## config.mk

```make
export PLATFORM = ihp-sg13g2
export DESIGN_NAME = mips_multicycle_control
export DESIGN_NICKNAME = d
export VERILOG_FILES = /design/src/rtl/mips_multicycle_control.sv
export SDC_FILE = /design/constraint.sdc
export NUM_CORES = 1
export LEC_CHECK = 0
export BUFFER_PORTS_ARGS = -buffer_cell sg13g2_buf_2
export CORE_MARGIN = 22
export CORE_UTILIZATION = 50
export DETAILED_ROUTE_END_ITERATION = 8
export PLACE_DENSITY_LB_ADDON = 0.05
export SYNTH_ARGS = -nofsm -noshare
export SYNTH_HDL_FRONTEND = slang
export SYNTH_SLANG_ARGS = --single-unit
export TNS_END_PERCENT = 30
```

## constraint.sdc

```tcl
create_clock -name clk -period 2.65 [get_ports clk]
set_input_delay 0.1325 -clock clk [delete_from_list [all_inputs] [get_ports clk]]
set_output_delay 0.1325 -clock clk [all_outputs]
set_load 0.01 [all_outputs]
```

## src/rtl/mips_multicycle_control.sv

```systemverilog
// Multicycle MIPS control FSM: fetches words over a valid/ready handshake, latches the IR
// and sequences FETCH/DECODE/EXEC/MEM/WB with combinational control decoded from {state, IR}.
module mips_multicycle_control #(
    parameter int CNT_W = 16
) (
    input  logic             clk,
    input  logic             rst,
    input  logic             instr_valid,
    output logic             instr_ready,
    input  logic [31:0]      instr_word,
    output logic [31:0]      instruction,
    input  logic             Zero,
    input  logic             mem_ready,
    output logic             ALUScr,
    output logic             RegDst,
    output logic             RegWrite,
    output logic             MemRead,
    output logic             MemWrite,
    output logic             MemtoReg,
    output logic [3:0]       ALUControl,
    output logic             IRWrite,
    output logic             PCWrite,
    output logic             branch_taken,
    output logic             instr_done,
    output logic             illegal,
    output logic [2:0]       state,
    output logic [CNT_W-1:0] instr_count
);

    typedef enum logic [2:0] {
        S_FETCH  = 3'd0,
        S_DECODE = 3'd1,
        S_EXEC   = 3'd2,
        S_MEM    = 3'd3,
        S_WB     = 3'd4
    } state_t;

    state_t           state_q, state_d;
    logic [31:0]      ir_q;
    logic [CNT_W-1:0] cnt_q;

    logic [5:0] op, funct;
    logic       is_lw, is_sw, is_beq, is_addi, is_r, supported;
    logic [3:0] r_alu;

    assign op      = ir_q[31:26];
    assign funct   = ir_q[5:0];
    assign is_lw   = (op == 6'b100011);
    assign is_sw   = (op == 6'b101011);
    assign is_beq  = (op == 6'b000100);
    assign is_addi = (op == 6'b001000);

    always_comb begin
        is_r  = 1'b0;
        r_alu = 4'b0010;
        if (op == 6'b000000) begin
            is_r = 1'b1;
            case (funct)
                6'b100000: r_alu = 4'b0010;
                6'b100010: r_alu = 4'b0110;
                6'b100100: r_alu = 4'b0000;
                6'b100101: r_alu = 4'b0001;
                6'b101010: r_alu = 4'b0111;
                default:   is_r  = 1'b0;
            endcase
        end
    end

    assign supported = is_lw | is_sw | is_beq | is_addi | is_r;

    // Handshake: a word transfers on a rising edge where instr_valid && instr_ready;
    // instr_ready is high only in FETCH and only while out of reset.
    always_comb begin
        state_d      = state_q;
        instr_ready  = 1'b0;
        IRWrite      = 1'b0;
        PCWrite      = 1'b0;
        ALUScr       = 1'b0;
        RegDst       = 1'b0;
        RegWrite     = 1'b0;
        MemRead      = 1'b0;
        MemWrite     = 1'b0;
        MemtoReg     = 1'b0;
        ALUControl   = 4'b0010;
        branch_taken = 1'b0;
        instr_done   = 1'b0;
        illegal      = 1'b0;
        // ALU setup established in EXEC is held through MEM and WB.
        if (state_q == S_EXEC || state_q == S_MEM || state_q == S_WB) begin
            ALUScr     = is_lw | is_sw | is_addi;
            ALUControl = is_beq ? 4'b0110 : (is_r ? r_alu : 4'b0010);
        end
        case (state_q)
            S_FETCH: begin
                instr_ready = rst;
                if (instr_valid && rst) begin
                    IRWrite = 1'b1;
                    PCWrite = 1'b1;
                    state_d = S_DECODE;
                end
            end
            S_DECODE: begin
                if (supported) begin
                    state_d = S_EXEC;
                end else begin
                    illegal = 1'b1;
                    state_d = S_FETCH;
                end
            end
            S_EXEC: begin
                if (is_beq) begin
                    branch_taken = Zero;
                    instr_done   = 1'b1;
                    state_d      = S_FETCH;
                end else if (is_lw || is_sw) begin
                    state_d = S_MEM;
                end else begin
                    state_d = S_WB;
                end
            end
            S_MEM: begin
                MemRead  = is_lw;
                MemWrite = is_sw;
                if (mem_ready) begin
                    if (is_lw) begin
                        state_d = S_WB;
                    end else begin
                        instr_done = 1'b1;
                        state_d    = S_FETCH;
                    end
                end
            end
            S_WB: begin
                RegWrite   = 1'b1;
                RegDst     = is_r;
                MemtoReg   = is_lw;
                instr_done = 1'b1;
                state_d    = S_FETCH;
            end
            default: state_d = S_FETCH;
        endcase
    end

    always_ff @(posedge clk or negedge rst) begin
        if (!rst) begin
            state_q <= S_FETCH;
            ir_q    <= 32'd0;
            cnt_q   <= '0;
        end else begin
            state_q <= state_d;
            if (IRWrite) ir_q <= instr_word;
            if (instr_done) cnt_q <= cnt_q + 1'b1;
        end
    end

    assign instruction = ir_q;
    assign state       = state_q;
    assign instr_count = cnt_q;

endmodule

```

### After elaboration in Yosys (flattened, before gate mapping)

Index checks and enable logic that the tools add are counted.

* register bits: 51
* output and inout port bits: 67
* logic and storage cells: 63

* add/subtract/negate cells: 1
* equality and inequality tests: 15
* mux-type cells: 31
* bitwise logic cells: 5
* reductions and logical operators: 8

Operators by type and width (number)
* == test 6 bit, second input constant: 7
* one-hot mux 3 bit (4 select lines): 2
* 2-to-1 mux 1 bit: 18
* 2-to-1 mux 3 bit: 6
* adder 16 x 1 -> 16 bit, second input constant: 1
* 2-to-1 mux 4 bit: 3
* == test 3 x 2 -> 1 bit, second input constant: 2
* == test 6 x 3 -> 1 bit, second input constant: 1
* == test 6 x 4 -> 1 bit, second input constant: 1
* logical NOT 6 bit: 1
* OR 1 bit: 5
* OR reduction 5 bit: 1
* != test 2 bit, second input constant: 2
* == test 3 x 1 -> 1 bit, second input constant: 1
* == test 3 bit, second input constant: 1
* logical NOT 3 bit: 1
* logical OR 1 bit: 3
* one-hot mux 1 bit (3 select lines): 1
* 2-to-1 mux 2 bit: 1
* AND reduction 2 bit: 1
* logical AND 1 bit: 1

### Depth between registers and ports, before layout

Gate-level depths: netlist of run 1.

* depth after elaboration: 7
* gate-level depth with buffers: 8

### Worst setup path before layout of run 1

Ideal clock, no wire load.

* path type: reg2reg
* start point: reg ir_q[27], in the netlist instruction[27]
* end point: reg cnt_q[10], in the netlist instr_count[10]
* data arrival time: 1.005 ns
* slack: 1.519 ns
* cell stages (with the launch flop): 8
* buffers on the path: 2
* cells stage by stage: dfrbpq_1 -> nand3_1 -> nand3b_1 -> a221oi_1 -> buf_4 -> buf_16 -> nor3_2 -> xor2_1

* longest elaborated chain between the ends: 4
* elaborated cells between the ends (all ways): 6
* those cells by class: eq/ne (2); mux (4)

RTL lines
* start: declaration: line 39 `logic [31:0] ir_q;`
* start signal: assignment: line 151 `if (IRWrite) ir_q <= instr_word;`
* == test 6 bit: line 48 `assign is_lw = (op == 6'b100011);`
* 2-to-1 mux 1 bit: line 125 `if (is_lw) begin`
* 2-to-1 mux 1 bit: line 124 `if (mem_ready) begin`
* one-hot mux 1 bit (3 select lines) *: line 93 `case (state_q)`
* end signal: assignment: line 152 `if (instr_done) cnt_q <= cnt_q + 1'b1;`
* end: declaration: line 40 `logic [CNT_W-1:0] cnt_q;`

Mark *: on every way between the ends. The rest lies on a longest branch, timed or not.
A chain may end at the register's enable or synchronous reset.

### Worst setup path after layout of run 1

* start point: reg ir_q[27], in the netlist instruction[27]
* end point: out instr_done

* longest elaborated chain between the ends: 4
* elaborated cells between the ends (all ways): 6
* those cells by class: eq/ne (2); mux (4)

RTL lines
* == test 6 bit: line 48
* 2-to-1 mux 1 bit: line 125
* 2-to-1 mux 1 bit: line 124
* one-hot mux 1 bit (3 select lines) *: line 93
* end: declaration: line 24 `output logic instr_done,`

Marks and branches as above.

==> results of run 1 <==
## logic make-up after synthesis
logic type / after synthesis
flip-flops: 51
XOR/XNOR: 16
other: 1
multiplexers: 34
AO/OA/AOI/OAI: 9
buffers and inverters: 21
AND/OR/NAND/NOR: 72
## worst register-to-register path, stage delays in order, from the launching register on
cell,delay [ns]
dfrbpq_1,0.22
nand3_1,0.14
nand3b_1,0.17
a221oi_1,0.46
buf_1,0.25
buf_1,0.21
nand3b_1,0.13
xnor2_1,0.09
## per-stage QoR
stage	cell area, µm²	setup WS, ns	hold slack (ns)	total power, µW	util, %
3_5_place_dp	5320	0.877	0.268	1570	62.6
5_1_grt	5470	0.552	0.0690	1920	64.5
3_3_place_gp	5320	0.934	0.266	1560	62.6
4_1_cts	5470	0.682	0.0799	1860	64.5
6_report	5470	0.695	0.0912	1840	64.5
2_1_floorplan	4410	1.52	0.230	1420	-
## routing by layer
layer / GRT usage [%] / vias up
Metal1: - / 989
Metal4: 0.170 / 0
Metal5: 0 / -
Metal3: 11.0 / 30
Metal2: 15.9 / 828
## registers in the layout (all words and copies together), names as in the netlist
signal,cells
instr_count,16
instruction,32
state,3
## worst max-delay path by stage
stage / from / endpoint / slack (ns) / cells past startpoint
finish: instruction[27]$_DFFE_PN0P_ / instr_done / 0.70 / 7
CTS: instruction[27]$_DFFE_PN0P_ / instr_done / 0.68 / 7
global placement: instruction[27]$_DFFE_PN0P_ / instr_count[2]$_DFFE_PN0P_ / 0.93 / 7
global route: instruction[26]$_DFFE_PN0P_ / instr_done / 0.55 / 7
floorplan: instruction[27]$_DFFE_PN0P_ / instr_count[10]$_DFFE_PN0P_ / 1.52 / 7
detailed placement: instruction[31]$_DFFE_PN0P_ / instr_count[5]$_DFFE_PN0P_ / 0.88 / 7
## area by class of cell
cell class	count	area share, %
Tie cell	1	0.133
Multi-Input combinational cell	131	31.1
Sequential cell	51	45.6
Clock buffer	9	2.39
Inverter	12	1.19
Timing Repair Buffer	118	19.0
Clock inverter	5	0.497
## cell usage in the layout, fill, tap and decap left out, types with 3 or more instances in the layout
master / count
a21oi_1: 4
xor2_1: 11
xnor2_1: 5
nor3_1: 5
nor2_1: 8
nor3_2: 8
dfrbpq_1: 51
nand2_1: 10
and3_1: 8
nand3_1: 4
buf_4: 9
nand3b_1: 4
buf_2: 102
nor4_1: 5
inv_1: 17
nand4_1: 6
buf_1: 16
nor2b_1: 3
mux2_1: 33
## report_power, final
group / switching [µW] / internal, µW / total, µW
Sequential: 59.6 / 1180 / 1240
Clock: 165 / 131 / 297
Combinational: 147 / 162 / 309
==> results.ini, run 1 <==
[run_status]
outcome=finished, final reports clean

[grt]
overflow=0
antenna_found_initial=0
gr-usage-all-layers_pct=6.63
grt_pass1_vias=2045
grt_max_degree=9
grt_pass1_wl_um=14000

[setup_path]
critPathMaxStageDelay_ns=0.46
crit_buf_inv=4
start_kind=flop
r2r_end=instr_count[5]$_DFFE_PN0P_
r2r_cells=7
critPathArrivalTime_ns=1.82
cp_common_cell=buf_1
reg2reg_slack_ns=0.87
slowest_stage=a221oi_1
path_delay_family=buffers and inverters
criticalPathCategory=reg2out
setup.worst_path.end_class=output port
cp_max_fo=8
crit_chain=nand3_1, nand3b_1, a221oi_1, buf_1, buf_1, inv_1, buf_2
r2r-start=instruction[27]$_DFFE_PN0P_
cp.required_ns=2.52

[yosys]
ys_ff_latch=51
yosys.area.top_type=dfrbpq_1
syn_avg_cell_area_um2=21.6
yosys.cell_count.top_type=dfrbpq_1
yosysUniqueCellTypes=33
ys_top_cells_by_area=dfrbpq_1 (57%), mux2_1 (14%), xor2_1 (3.6%), nor3_2 (3.0%), and3_1 (2.3%)
synth_comb_area_leader=simple AND/OR/NAND/NOR gates
synthCells=204
syn_area_um2=4410
synth-xor-area-share_pct=5.27
ys.flop_type=dfrbpq_1
synth_nets=241
yosys.area_share.simple_pct=17.3
synth_common_cells=dfrbpq_1 (51), mux2_1 (33), inv_1 (12)
synth-compound-area-share_pct=2.06
seq_area_frac_synth_pct=56.7
synthDominantCellAreaShare_pct=56.7
synthMuxAreaShare_pct=14.0
ys.warnings.count=1

[floorplanning]
initial_core_util_pct=51.9
core_area_um2=8490
die_w_um=138
num_io_pins=104
die_y_um=138
tap_cells=0
fp-row-count=24
dieArea_um2=19000

[timing]
fin_crit_ns=1.95
finalHoldViolCount=0
timing.clock.skew_ns=0.00916
max_freq_mhz=512
rsz0062_at_grt=no
worst_slew_pin_slew_ns=0.510
report.final.slew_viol_count=0
fin_crit_sh_pct=73.8
drv_fanout=0
setup_tns_ns=0
setup_viol=0
max-slew-margin-rel_pct=79.7

[cts]
clockRootBuffer=buf_4
cts_resized=0
cts_setup_buffers=0
h-tree-depth=3
hold_buffers=0
clk_path_buf_depth=2
clkTransAtPathRegs_ns=0.05
cts_made_buffers=9
cts_tree=built
insertion_delay_ns=0.23
cts_sinks=51

[min_path]
hp-class=in2reg
hp-start=instr_word[1]
holdPathStages=2
hold_end=instruction[1]$_DFFE_PN0P_

[layout]
nFillCells=438
multiInputGateArea_um2=1700
antenna_cells=0
fin_cells=327
final_nets=361
drive_gt1_share_pct=37.9
syn2layout_area_growth_pct=24.2
ff_latch_area_um2=2500

[placement]
portBuffers=102
place_inst=313
dp_hpwl_um=7700
gp_congestion=0.586

[pwr]
ir_drop_mv=2.73
leakage_uw=0.219
power_density_nw_per_um2=337

[routing]
first_pass_iters=4
metal2_length_um=4800
viasPerCell=5.65
dr_wl_metal3_um=4300
wl_per_cell_um=28.6
wl_metal4_um=248
detail-route-antenna-nets=0
drc=0
dr_total_vias=1847
drtIter0Drc=101
topRoutingLayerUsed=Metal4
wl_um=9340

[run]
drv_cap=0

Power figures use the tool's default switching activity.
==> inputs of run 2 (changes only) <==
Settings changed: ABC_AREA set to 1, CORE_UTILIZATION 50 to 45.
Clock period 2.65 ns to 1.64 ns, I/O delays scaled along.
==> results.ini, run 2 <==
[routing]
viasPerCell=5.23
dr_total_vias=1914
detail-route-antenna-nets=0
wl_per_cell_um=24.9
drtIter0Drc=74
drc=0
first_pass_iters=4
wl_um=9120

[grt]
gr-usage-all-layers_pct=6.16
overflow=0
grt_pass1_vias=1984
antenna_found_initial=0
grt_max_degree=9
grt_pass1_wl_um=13200

[setup_path]
cp_max_fo=8
r2r_cells=8
r2r_end=instr_count[11]$_DFFE_PN0P_
crit_buf_inv=5
cp.required_ns=1.56
critPathMaxStageDelay_ns=0.24
path_delay_family=buffers and inverters
critPathArrivalTime_ns=1.35
reg2reg_slack_ns=0.24
r2r-start=state[1]$_DFFE_PN0P_
start_kind=flop
cp_common_cell=buf_2
criticalPathCategory=reg2out
crit_chain=nor3_1, inv_1, nor2_1, buf_2, buf_8, buf_1, buf_2
slowest_stage=dfrbpq_1
setup.worst_path.end_class=output port

[timing]
worst_slew_pin_slew_ns=0.245
max_freq_mhz=699
worst_slack_ns=0.209
rsz0062_at_grt=no
fin_hold_ws_ns=0.0121
setup_tns_ns=0
fin_crit_ns=1.43
max-slew-margin-rel_pct=90.2
finalHoldViolCount=0
drv_fanout=0
setup_viol=0
report.final.slew_viol_count=0
fin_crit_sh_pct=87.3
timing.clock.skew_ns=0.00927

[floorplanning]
fp-row-count=25
tap_cells=0
num_io_pins=104
dieArea_um2=20100
core_area_um2=9210
die_w_um=142
initial_core_util_pct=46.6
die_y_um=142

[yosys]
synth_nets=274
syn_avg_cell_area_um2=18.1
seq_area_frac_synth_pct=58.2
ys_top_cells_by_area=dfrbpq_1 (58%), mux2_1 (10%), nand2_1 (4.7%), inv_1 (3.9%), o21ai_1 (3.4%)
yosysUniqueCellTypes=24
yosys.area.top_type=dfrbpq_1
ys.flop_type=dfrbpq_1
syn_area_um2=4290
ys_ff_latch=51
synth_common_cells=dfrbpq_1 (51), inv_1 (31), nand2_1 (28)
synthCells=237
yosys.cell_count.top_type=dfrbpq_1
synthDominantCellAreaShare_pct=58.2
ys.warnings.count=1

[pwr]
power_density_nw_per_um2=759
leakage_uw=0.257
ir_drop_mv=7.10

[min_path]
hp-start=instr_word[28]
hp-class=in2reg
hold_end=instruction[28]$_DFFE_PN0P_
holdPathStages=3

[placement]
pre_cts_ws_ns=0.279
portBuffers=102
dp_hpwl_um=7610
placed_area_um2=5330
gp_congestion=0.589

[cts]
cts_sinks=51
cts_made_buffers=9
clk_path_buf_depth=2
clockRootBuffer=buf_4
clkTransAtPathRegs_ns=0.05
cts_tree=built
cts_resized=0
insertion_delay_ns=0.23
h-tree-depth=3

[run_status]
outcome=finished, final reports clean

[layout]
layout_commonest_cell=buf_2
final_cell_mix=buf_2 (104), dfrbpq_1 (51), inv_1 (36)
syn2layout_area_growth_pct=28.7
antenna_cells=0
largest_reg_flops=32
fin_area_um2=5520
drive_gt1_share_pct=33.9
final_nets=400

[run]
drv_cap=0

[run 2: changes by cell type in the layout (fill, tap and decap cells not counted), sizes merged, moves of 4 or more]
cell | previous run | this run
nand4 | 6 | 2
mux2 | 34 | 24
nor2 | 10 | 19
and3 | 8 | 0
inv | 17 | 38
a21oi | 4 | 8
xor2 | 11 | 2
o21ai | 2 | 16
nand3 | 4 | 12
nand2 | 10 | 30
[run 2: cells by family after synthesis]
| group | share of synthesized area, % |
|---|---|
| AOI/OAI and AO/OA | 5.07 |
| muxes | 10.1 |
| xor gates and xnor gates | 3.38 |
| and+or+nand+nor | 17.2 |
| buffers and inverters | 5.83 |
| other | 0.169 |
| DFF | 58.2 |
[run 2: through the flow]
| stage | cells | utilization [%] | total power, µW |
|---|---|---|---|
| global route | 366 | 60.0 | 4410 |
| finish | 366 | 60.0 | 4190 |
| CTS | 364 | 59.6 | 4250 |
| floorplan | 237 | - | 3140 |
| detailed placement | 350 | 57.9 | 3770 |
| global placement | 350 | 57.9 | 3750 |
[run 2: final cells by class]
class,count,area (µm²)
multi-input combinational,145,1540
timing repair buffer,122,1140
tie,1,7.26
sequential,51,2500
fill,518,3680
clock inverter,5,27.2
inverter,33,183
clock buffer,9,131
[run 2: worst register-to-register path, stage by stage, from the launching register on]
cell and delay (ns):
dfrbpq_1 0.25, inv_1 0.09, nor3_1 0.21, nand3_1 0.14, nand2_2 0.08, nand2b_1 0.11, nor2_1 0.14, nand3_1 0.14
xnor2_1 0.11
[run 2: where the power goes]
part	total [µW]	switching, µW	internal (µW)
Sequential	2560	230	2330
Clock	476	264	212
Combinational	1160	550	609
[run 2: worst max-delay path by stage]
stage	to	slack [ns]	startpoint	depth (start not counted)
2_1_floorplan	instr_count[4]$_DFFE_PN0P_	0.40	state[2]$_DFFE_PN0P_	8
3_3_place_gp	instr_count[11]$_DFFE_PN0P_	0.30	instruction[31]$_DFFE_PN0P_	11
3_5_place_dp	instr_count[11]$_DFFE_PN0P_	0.28	state[1]$_DFFE_PN0P_	8
4_1_cts	IRWrite	0.18	state[1]$_DFFE_PN0P_	7
5_1_grt	instr_done	0.06	instruction[31]$_DFFE_PN0P_	7
6_report	PCWrite	0.21	state[1]$_DFFE_PN0P_	7
[run 2: per-layer routing]
layer	part of all wire [%]	wire length, µm	GRT usage, %	vias to the layer above
Metal1	-	-	-	1063
Metal2	53	4800	14.6	839
Metal3	47	4290	10.5	12
Metal4	0.31	28	0	0
Metal5	0	0	0	-
[run 2: timing repair]
action                                 4_1_cts  5_1_grt
setup buffers                                0        0
hold buffers                                 0        2
endpoints found under the hold margin        0        2
==> inputs of run 3 (changes only) <==
Settings changed: ABC_AREA 1 to unset.
==> results.ini, run 3 (synthesized netlist as in run 1, its figures left out) <==
[routing]
drtIter0Drc=74
detail-route-antenna-nets=0
wl_per_cell_um=28.2
first_pass_iters=4
wl_um=9320
viasPerCell=5.46
dr_total_vias=1807
drc=0

[grt]
overflow=0
grt_max_degree=9
antenna_found_initial=0
grt_pass1_vias=1952
gr-usage-all-layers_pct=6.32
grt_pass1_wl_um=13600

[pwr]
power.total_uw=2990
power_density_nw_per_um2=543
ir_drop_mv=4.47
leakage_uw=0.292

[layout]
antenna_cells=0
multiInputGateArea_um2=1700
final_cell_mix=buf_2 (103), dfrbpq_1 (51), mux2_1 (33)
layout_commonest_cell=buf_2
ff_latch_area_um2=2500
syn2layout_area_growth_pct=25.0
final_nets=365
drive_gt1_share_pct=38.1
largest_reg_flops=32
nFillCells=542

[floorplanning]
die_w_um=143
tap_cells=0
initial_core_util_pct=45.4
core_area_um2=9720
die_y_um=143
num_io_pins=104
fp-row-count=26
dieArea_um2=20400

[timing]
finalHoldViolCount=0
max-slew-margin-rel_pct=90.5
timing.clock.skew_ns=0.00484
worst_slew_pin_slew_ns=0.238
report.final.slew_viol_count=0
worst_slack_ns=0.154
max_freq_mhz=673
drv_fanout=0
fin_crit_ns=1.49
fin_crit_sh_pct=90.6
setup_viol=0

[cts]
cts_setup_buffers=0
clk_path_buf_depth=2
clockRootBuffer=buf_4
cts_tree=built
h-tree-depth=3
cts_sinks=51
hold_buffers=0
cts_resized=0
clkTransAtPathRegs_ns=0.05
cts_made_buffers=9
insertion_delay_ns=0.23

[min_path]
holdPathStages=2
hp-class=in2reg

[setup_path]
setup.worst_path.end_class=output port
critPathArrivalTime_ns=1.40
criticalPathCategory=reg2out
cp_max_fo=8
start_kind=flop
cp.required_ns=1.56
r2r_cells=7

[placement]
dp_hpwl_um=7670
pre_cts_ws_ns=0.204
gp_congestion=0.529
portBuffers=102

[run]
drv_cap=0

[run_status]
outcome=finished, final reports clean

-- run 3: cell type report --
type / count / area share [%]
tie: 1 / 0.132
timing repair buffer: 122 / 19.6
clock inverter: 5 / 0.494
sequential: 51 / 45.3
inverter: 12 / 1.18
multi-input combinational: 131 / 30.9
clock buffer: 9 / 2.37
-- run 3: path summary, 6_finish.rpt --
check                                            startpoint                     endpoint  slack, ns
worst max-delay path            instruction[26]$_DFFE_PN0P_                   instr_done       0.15
worst min-delay path                         instr_word[28]  instruction[28]$_DFFE_PN0P_       0.04
worst max register to register         state[1]$_DFFE_PN0P_  instr_count[15]$_DFFE_PN0P_       0.23
worst min register to register  instr_count[15]$_DFFE_PN0P_  instr_count[15]$_DFFE_PN0P_       0.28
max in group asynchronous                               rst   instruction[3]$_DFFE_PN0P_       0.90
min in group asynchronous                               rst  instruction[26]$_DFFE_PN0P_       0.25
-- run 3: metrics by stage --
stage | cells | hold slack [ns] | area [µm²] | utilization [%] | setup TNS [ns]
2_1_floorplan | 204 | 0.179 | 4410 | - | 0
3_3_place_gp | 316 | 0.270 | 5350 | 55.0 | 0
3_5_place_dp | 316 | 0.272 | 5350 | 55.0 | 0
4_1_cts | 330 | 0.0280 | 5500 | 56.6 | 0
5_1_grt | 331 | 0.0150 | 5510 | 56.7 | -0.0194
6_report | 331 | 0.0394 | 5510 | 56.7 | 0
-- run 3: report_power, final --
| group | switching [µW] | total [µW] | internal [µW] |
|---|---|---|---|
| clock | 274 | 486 | 212 |
| combinational | 239 | 505 | 267 |
| sequential | 96.6 | 2000 | 1900 |
| total | 609 | 2990 | 2380 |
-- run 3: per-layer routing --
metal	part of all wire, %	routed length [µm]	track usage [%]	vias to the layer above
Metal3	45	4190	9.81	4
Metal5	0	0	0	-
Metal1	-	-	-	996
Metal4	0.28	26	0	0
Metal2	55	5110	16.3	807
-- run 3: worst max-delay path: stages, from the launching register on --
cell and delay, ns:
dfrbpq_1 0.22, nand3_1 0.14, nand3b_1 0.18, a221oi_1 0.24, buf_1 0.24, inv_1 0.07
buf_2 0.09
